===== src/rtl/mem_dot_seq.sv =====
// Dot-product sequencer over a dual-read / single-write scratch memory.
// Define MEM_DOT_SEQ_RELU_EN to clamp negative results to zero on write-back.
module mem_dot_seq #(
  parameter int ADDR_WIDTH = 4,
  parameter int DATA_WIDTH = 16,
  parameter int FRAC_BITS  = 8
) (
  input  logic                  clk,
  input  logic                  rst_n,
  input  logic                  start,
  input  logic [ADDR_WIDTH-1:0] a_base,
  input  logic [ADDR_WIDTH-1:0] b_base,
  input  logic [ADDR_WIDTH-1:0] dst_addr,
  input  logic [ADDR_WIDTH:0]   len,
  output logic                  busy,
  output logic                  done,
  output logic [ADDR_WIDTH-1:0] read_addr_1,
  output logic [ADDR_WIDTH-1:0] read_addr_2,
  input  logic [DATA_WIDTH-1:0] read_data_1,
  input  logic [DATA_WIDTH-1:0] read_data_2,
  output logic                  write_en,
  output logic [ADDR_WIDTH-1:0] write_addr,
  output logic [DATA_WIDTH-1:0] write_data
);

  localparam int ACC_W = 2*DATA_WIDTH + ADDR_WIDTH + 1;
  localparam int LEN_W = ADDR_WIDTH + 1;
  localparam logic [LEN_W-1:0] MAX_LEN = {1'b1, {ADDR_WIDTH{1'b0}}};

  typedef enum logic [1:0] {S_IDLE, S_RUN, S_WRITE, S_DONE} state_t;

  state_t                   state_q;
  logic [ADDR_WIDTH-1:0]    a_base_q, b_base_q, dst_q;
  logic [ADDR_WIDTH-1:0]    rd1_q, rd2_q, waddr_q;
  logic [LEN_W-1:0]         len_q, idx_q, idx_d, len_eff;
  logic signed [ACC_W-1:0]  acc_q, acc_d;
  logic signed [2*DATA_WIDTH-1:0] prod;
  logic signed [DATA_WIDTH-1:0]   wdata_q;
  logic                     busy_q, done_q, wen_q, last;

  // Arithmetic shift floors toward minus infinity before clamping.
  function automatic logic signed [DATA_WIDTH-1:0] sat_f(input logic signed [ACC_W-1:0] v);
    logic signed [ACC_W-1:0] sh, hi, lo;
    sh = v >>> FRAC_BITS;
    hi = {{(ACC_W-DATA_WIDTH+1){1'b0}}, {(DATA_WIDTH-1){1'b1}}};
    lo = {{(ACC_W-DATA_WIDTH+1){1'b1}}, {(DATA_WIDTH-1){1'b0}}};
    if (sh > hi)      return {1'b0, {(DATA_WIDTH-1){1'b1}}};
    else if (sh < lo) return {1'b1, {(DATA_WIDTH-1){1'b0}}};
    else              return sh[DATA_WIDTH-1:0];
  endfunction

  function automatic logic signed [DATA_WIDTH-1:0] result_f(input logic signed [ACC_W-1:0] v);
    logic signed [DATA_WIDTH-1:0] s;
    s = sat_f(v);
`ifdef MEM_DOT_SEQ_RELU_EN
    if (s[DATA_WIDTH-1]) s = '0;
`endif
    return s;
  endfunction

  always_comb begin
    len_eff = (len > MAX_LEN) ? MAX_LEN : len;
    prod    = $signed(read_data_1) * $signed(read_data_2);
    acc_d   = acc_q + {{(ACC_W-2*DATA_WIDTH){prod[2*DATA_WIDTH-1]}}, prod};
    idx_d   = idx_q + LEN_W'(1);
    last    = (idx_q == len_q - LEN_W'(1));
  end

  always_ff @(posedge clk) begin
    if (!rst_n) begin
      state_q  <= S_IDLE;
      a_base_q <= '0;
      b_base_q <= '0;
      dst_q    <= '0;
      len_q    <= '0;
      idx_q    <= '0;
      acc_q    <= '0;
      rd1_q    <= '0;
      rd2_q    <= '0;
      waddr_q  <= '0;
      wdata_q  <= '0;
      busy_q   <= 1'b0;
      done_q   <= 1'b0;
      wen_q    <= 1'b0;
    end else begin
      case (state_q)
        S_IDLE: begin
          done_q <= 1'b0;
          wen_q  <= 1'b0;
          if (start) begin
            a_base_q <= a_base;
            b_base_q <= b_base;
            dst_q    <= dst_addr;
            len_q    <= len_eff;
            acc_q    <= '0;
            idx_q    <= '0;
            busy_q   <= 1'b1;
            if (len_eff != '0) begin
              state_q <= S_RUN;
              rd1_q   <= a_base;
              rd2_q   <= b_base;
            end else begin
              // Empty job: go straight to write-back with a zero result.
              state_q <= S_WRITE;
              wen_q   <= 1'b1;
              waddr_q <= dst_addr;
              wdata_q <= '0;
            end
          end
        end
        S_RUN: begin
          acc_q <= acc_d;
          idx_q <= idx_d;
          if (last) begin
            state_q <= S_WRITE;
            wen_q   <= 1'b1;
            waddr_q <= dst_q;
            wdata_q <= result_f(acc_d);
          end else begin
            rd1_q <= a_base_q + idx_d[ADDR_WIDTH-1:0];
            rd2_q <= b_base_q + idx_d[ADDR_WIDTH-1:0];
          end
        end
        S_WRITE: begin
          state_q <= S_DONE;
          wen_q   <= 1'b0;
          done_q  <= 1'b1;
        end
        default: begin
          state_q <= S_IDLE;
          done_q  <= 1'b0;
          busy_q  <= 1'b0;
        end
      endcase
    end
  end

  assign busy        = busy_q;
  assign done        = done_q;
  assign read_addr_1 = rd1_q;
  assign read_addr_2 = rd2_q;
  assign write_en    = wen_q;
  assign write_addr  = waddr_q;
  assign write_data  = wdata_q;

endmodule


===== config.mk =====
export PLATFORM = asap7
export DESIGN_NAME = mem_dot_seq
export DESIGN_NICKNAME = d
export VERILOG_FILES = /design/src/rtl/mem_dot_seq.sv
export SDC_FILE = /design/constraint.sdc
export NUM_CORES = 1
export LEC_CHECK = 0
export BUFFER_PORTS_ARGS = -buffer_cell BUFx2_ASAP7_75t_R
export CAP_MARGIN = 5
export CORE_ASPECT_RATIO = 1.5
export CORE_MARGIN = 1
export CORE_UTILIZATION = 50
export CORNER = TC
export DETAILED_ROUTE_END_ITERATION = 8
export PLACE_DENSITY = 0.69
export SYNTH_ARGS = -nofsm -noshare
export SYNTH_HDL_FRONTEND = slang
export SYNTH_SLANG_ARGS = --single-unit

===== constraint.sdc =====
# times in ps, capacitances in fF
create_clock -name clk -period 3000 [get_ports clk]
set_input_delay 150 -clock clk [delete_from_list [all_inputs] [get_ports clk]]
set_output_delay 150 -clock clk [all_outputs]
set_load 5 [all_outputs]

==> impl_results.md <==
- CP arrival: 1714 ps
- Non-Filler Instances: 2465
- Syn avg cell area: 0.112 um2
- Bufs and invs on worst path: 2
- DRT Wirelength: 4690 um
- Crit share post-route: 55.4%
- Overflow after GRT: 0
- Post-synth top area share: 19.0%
- Min-delay worst type: reg -> reg
- Row Count: 102
- WL/cell: 1.90 um
- Multi-input logic area: 198 um2
- M4 routed WL: 291 um
- Dpl cell area: 258 um2
- Compound-cell area share of the yosys netlist: 15.5%
- Ant diodes: 0
- Dominant synthesized flop cell: DFFHQNx1
- Routed wl M3: 2690 um
- Total Nets Final: 2545
- Fmax: 601 MHz
- Top delay family on crit path: compound AO/OA/AOI/OAI gates
- Layout fillers: 2740
- Worst clock skew: 3.94 ps
- RePlAce Congestion: 0.614
- Boundary pin count: 83
- # DRC: 0
- Flip-flop and latch area: 26.8 um2
- CTS resizes: 0
- CP Launch Type: input port
- Worst-skew pair later-pin latency: 57 ps
- Outcome: finished, final reports clean
- Worst rel slew slack: 20.2%
- Least-Margin Pin Slew: 255 ps
- GRT Util Overall: 9.68%
- H-Tree Depth: 3
- Syn-to-layout area delta: 2.32%
- Sink Count: 92
- Cts bufs inserted: 9
- Clock transition at path regs: 19 ps
- Global-route wire length before repair: 7850 um
- Adder-cell share of the synthesized area: 21.8%
- Element type at the critical path end: flip-flop
- Max-slew violations: 0
- Simple-Gate Fraction of Synth Area: 27.2%
- Max Used Layer: M5
- Commonest cells post-synth: INVx1, AND2x2, FAx1
- Top post-synthesis cells by area: FAx1, DFFHQNx1, AND2x2
- Number of global-route vias before repair: 16900
- CTS Buffer Depth: 2
- Die width: 20.4 um
- CP max FO: 26
- Setup violators final: 0
- Initial core utilization: 50.3%
- Largest family of logic cells by synthesized area: simple AND/OR/NAND/NOR gates
- Via/cell ratio: 6.95
- DRT antenna net count: 0
- Placeable Area: 506 um2
- Max-cap viol count: 0
- Final HPWL DP: 3970 um
- Placed Cells: 2449
- RSZ-0062 raised after global routing: false
- Required time worst endpoint: 3051 ps
- CP max-delay cell: FAx1
- Share of flip-flops with an asynchronous set or reset: 0%
- Clk root buf: BUFx8
- Mapped Cells: 2278
- DR vias: 17100
- CP Class: in -> reg
- Drt pass-1 iters: 4
- Drt initial violations: 359
- Most area-hungry cell type in the Yosys netlist: FAx1
- Sequential area share after synthesis: 10.5%
- Setup Buffers After CTS: 0
- Cell with the most instances after synthesis: INVx1
- Post-Syn Area: 255 um2
- Yosys cell types: 45
- CP max stage delay: 175 ps
- Largest net degree at the start of global routing: 93
- Setup TNS: 0 ps
- Die H: 29.6 um
- Fraction of layout cells with a size suffix above 1: 40.5%
- Post-synth net total: 2567
- Yosys Warn Count: 1
- Die area: 605 um2
- CTS tree: done
- Synth Register Bits: 92
- Fin. Hold Viols: 0
- IO Port Bufs: 82
- Fin area: 260 um2
- Post-layout min period: 1663 ps
- Xor/xnor share of the synthesized area: 13.4%
- M2 wire length: 1640 um
- Post-CTS Hold Fix Bufs: 0
final cells by class:
type | count | area share [%]
Clock buffer | 11 | 0.711
Clock inverter | 5 | 0.358
Inverter | 463 | 7.78
Multi-Input combinational cell | 1605 | 76.2
Sequential cell | 92 | 10.3
Tap cell | 204 | 2.28
Timing Repair Buffer | 85 | 2.40
cells in the final DEF, fill, tap and decap left out, types with 3 or more instances in the layout:
cell type	synthesis	final
AND3x1	60	60
AO21x1	62	62
OAI22x1	6	6
AOI21x1	21	21
AO211x2	8	8
NAND2x1	104	104
AND5x1	7	7
AO221x1	7	7
BUFx2	106	83
MAJx2	55	55
AO31x2	3	3
XOR2x2	69	69
AND4x1	34	34
FAx1	237	237
OA21x2	117	117
OA211x2	47	47
AOI211x1	9	9
DFFHQNx1	92	92
BUFx3	7	3
OAI21x1	23	23
NOR2x1	96	96
AND2x2	306	306
OR2x2	56	56
INVx1	463	463
AO22x1	3	3
NAND3x1	4	4
BUFx8	0	9
OR5x1	15	15
OR4x1	23	23
XNOR2x2	136	136
NOR3x1	7	7
OA31x2	8	8
OR3x1	45	45
XNOR2x1	6	6
AO32x1	18	18
metrics by stage:
step	util [%]	worst slack, ps	hold WS (ps)
final	51.5	1337	73.0
after global routing	51.5	1296	74.9
after CTS	51.5	1344	73.1
after detailed placement	51.0	1284	72.7
after global placement	51.0	1314	70.3
after floorplan	-	1532	68.6
routing by layer:
metal / track usage, % / vias to the layer above
M7: 0 / -
M6: 0 / 0
M5: 1.47 / 0
M4: 1.11 / 54
M3: 23.2 / 746
M2: 20.4 / 9762
M1: - / 6570
tightest hold or removal path, cell delays in order (launching register included):
cell,delay [ps]
DFFHQNx1,57
OAI22x1,11
AND2x2,20
path summary, 6_finish.rpt:
path	from	to	slack [ps]	depth (start not counted)
setup / recovery	read_data_2[2]	write_data[2]$_SDFFE_PN0P_	1337	33
hold / removal	acc_q[4]$_SDFFE_PN0P_	acc_q[4]$_SDFFE_PN0P_	73	2
setup reg to reg	acc_q[0]$_SDFFE_PN0P_	write_data[2]$_SDFFE_PN0P_	2075	23
hold reg to reg	acc_q[4]$_SDFFE_PN0P_	acc_q[4]$_SDFFE_PN0P_	73	2
kinds of logic after synthesis:
kind of cell	Yosys count
AO/OA/AOI/OAI	340
adder cells (fa/ha/maj)	292
AND/OR/NAND/NOR	761
buffers and inverters	581
XOR/XNOR	212
flip-flops	92
registers in the layout, summed over array words and instances, names as in the netlist, 2 cells and up:
| register | flops |
|---|---|
| read_addr_1 | 4 |
| a_base_q | 4 |
| write_data | 16 |
| acc_q | 37 |
| len_q | 5 |
| read_addr_2 | 4 |
| dst_q | 4 |
| idx_q | 5 |
| state_q | 2 |
| b_base_q | 4 |
| write_addr | 4 |
Power is left out: the tool's default activity adds up to more than one toggle a clock period on the data nets, which glitch-free logic cannot reach.
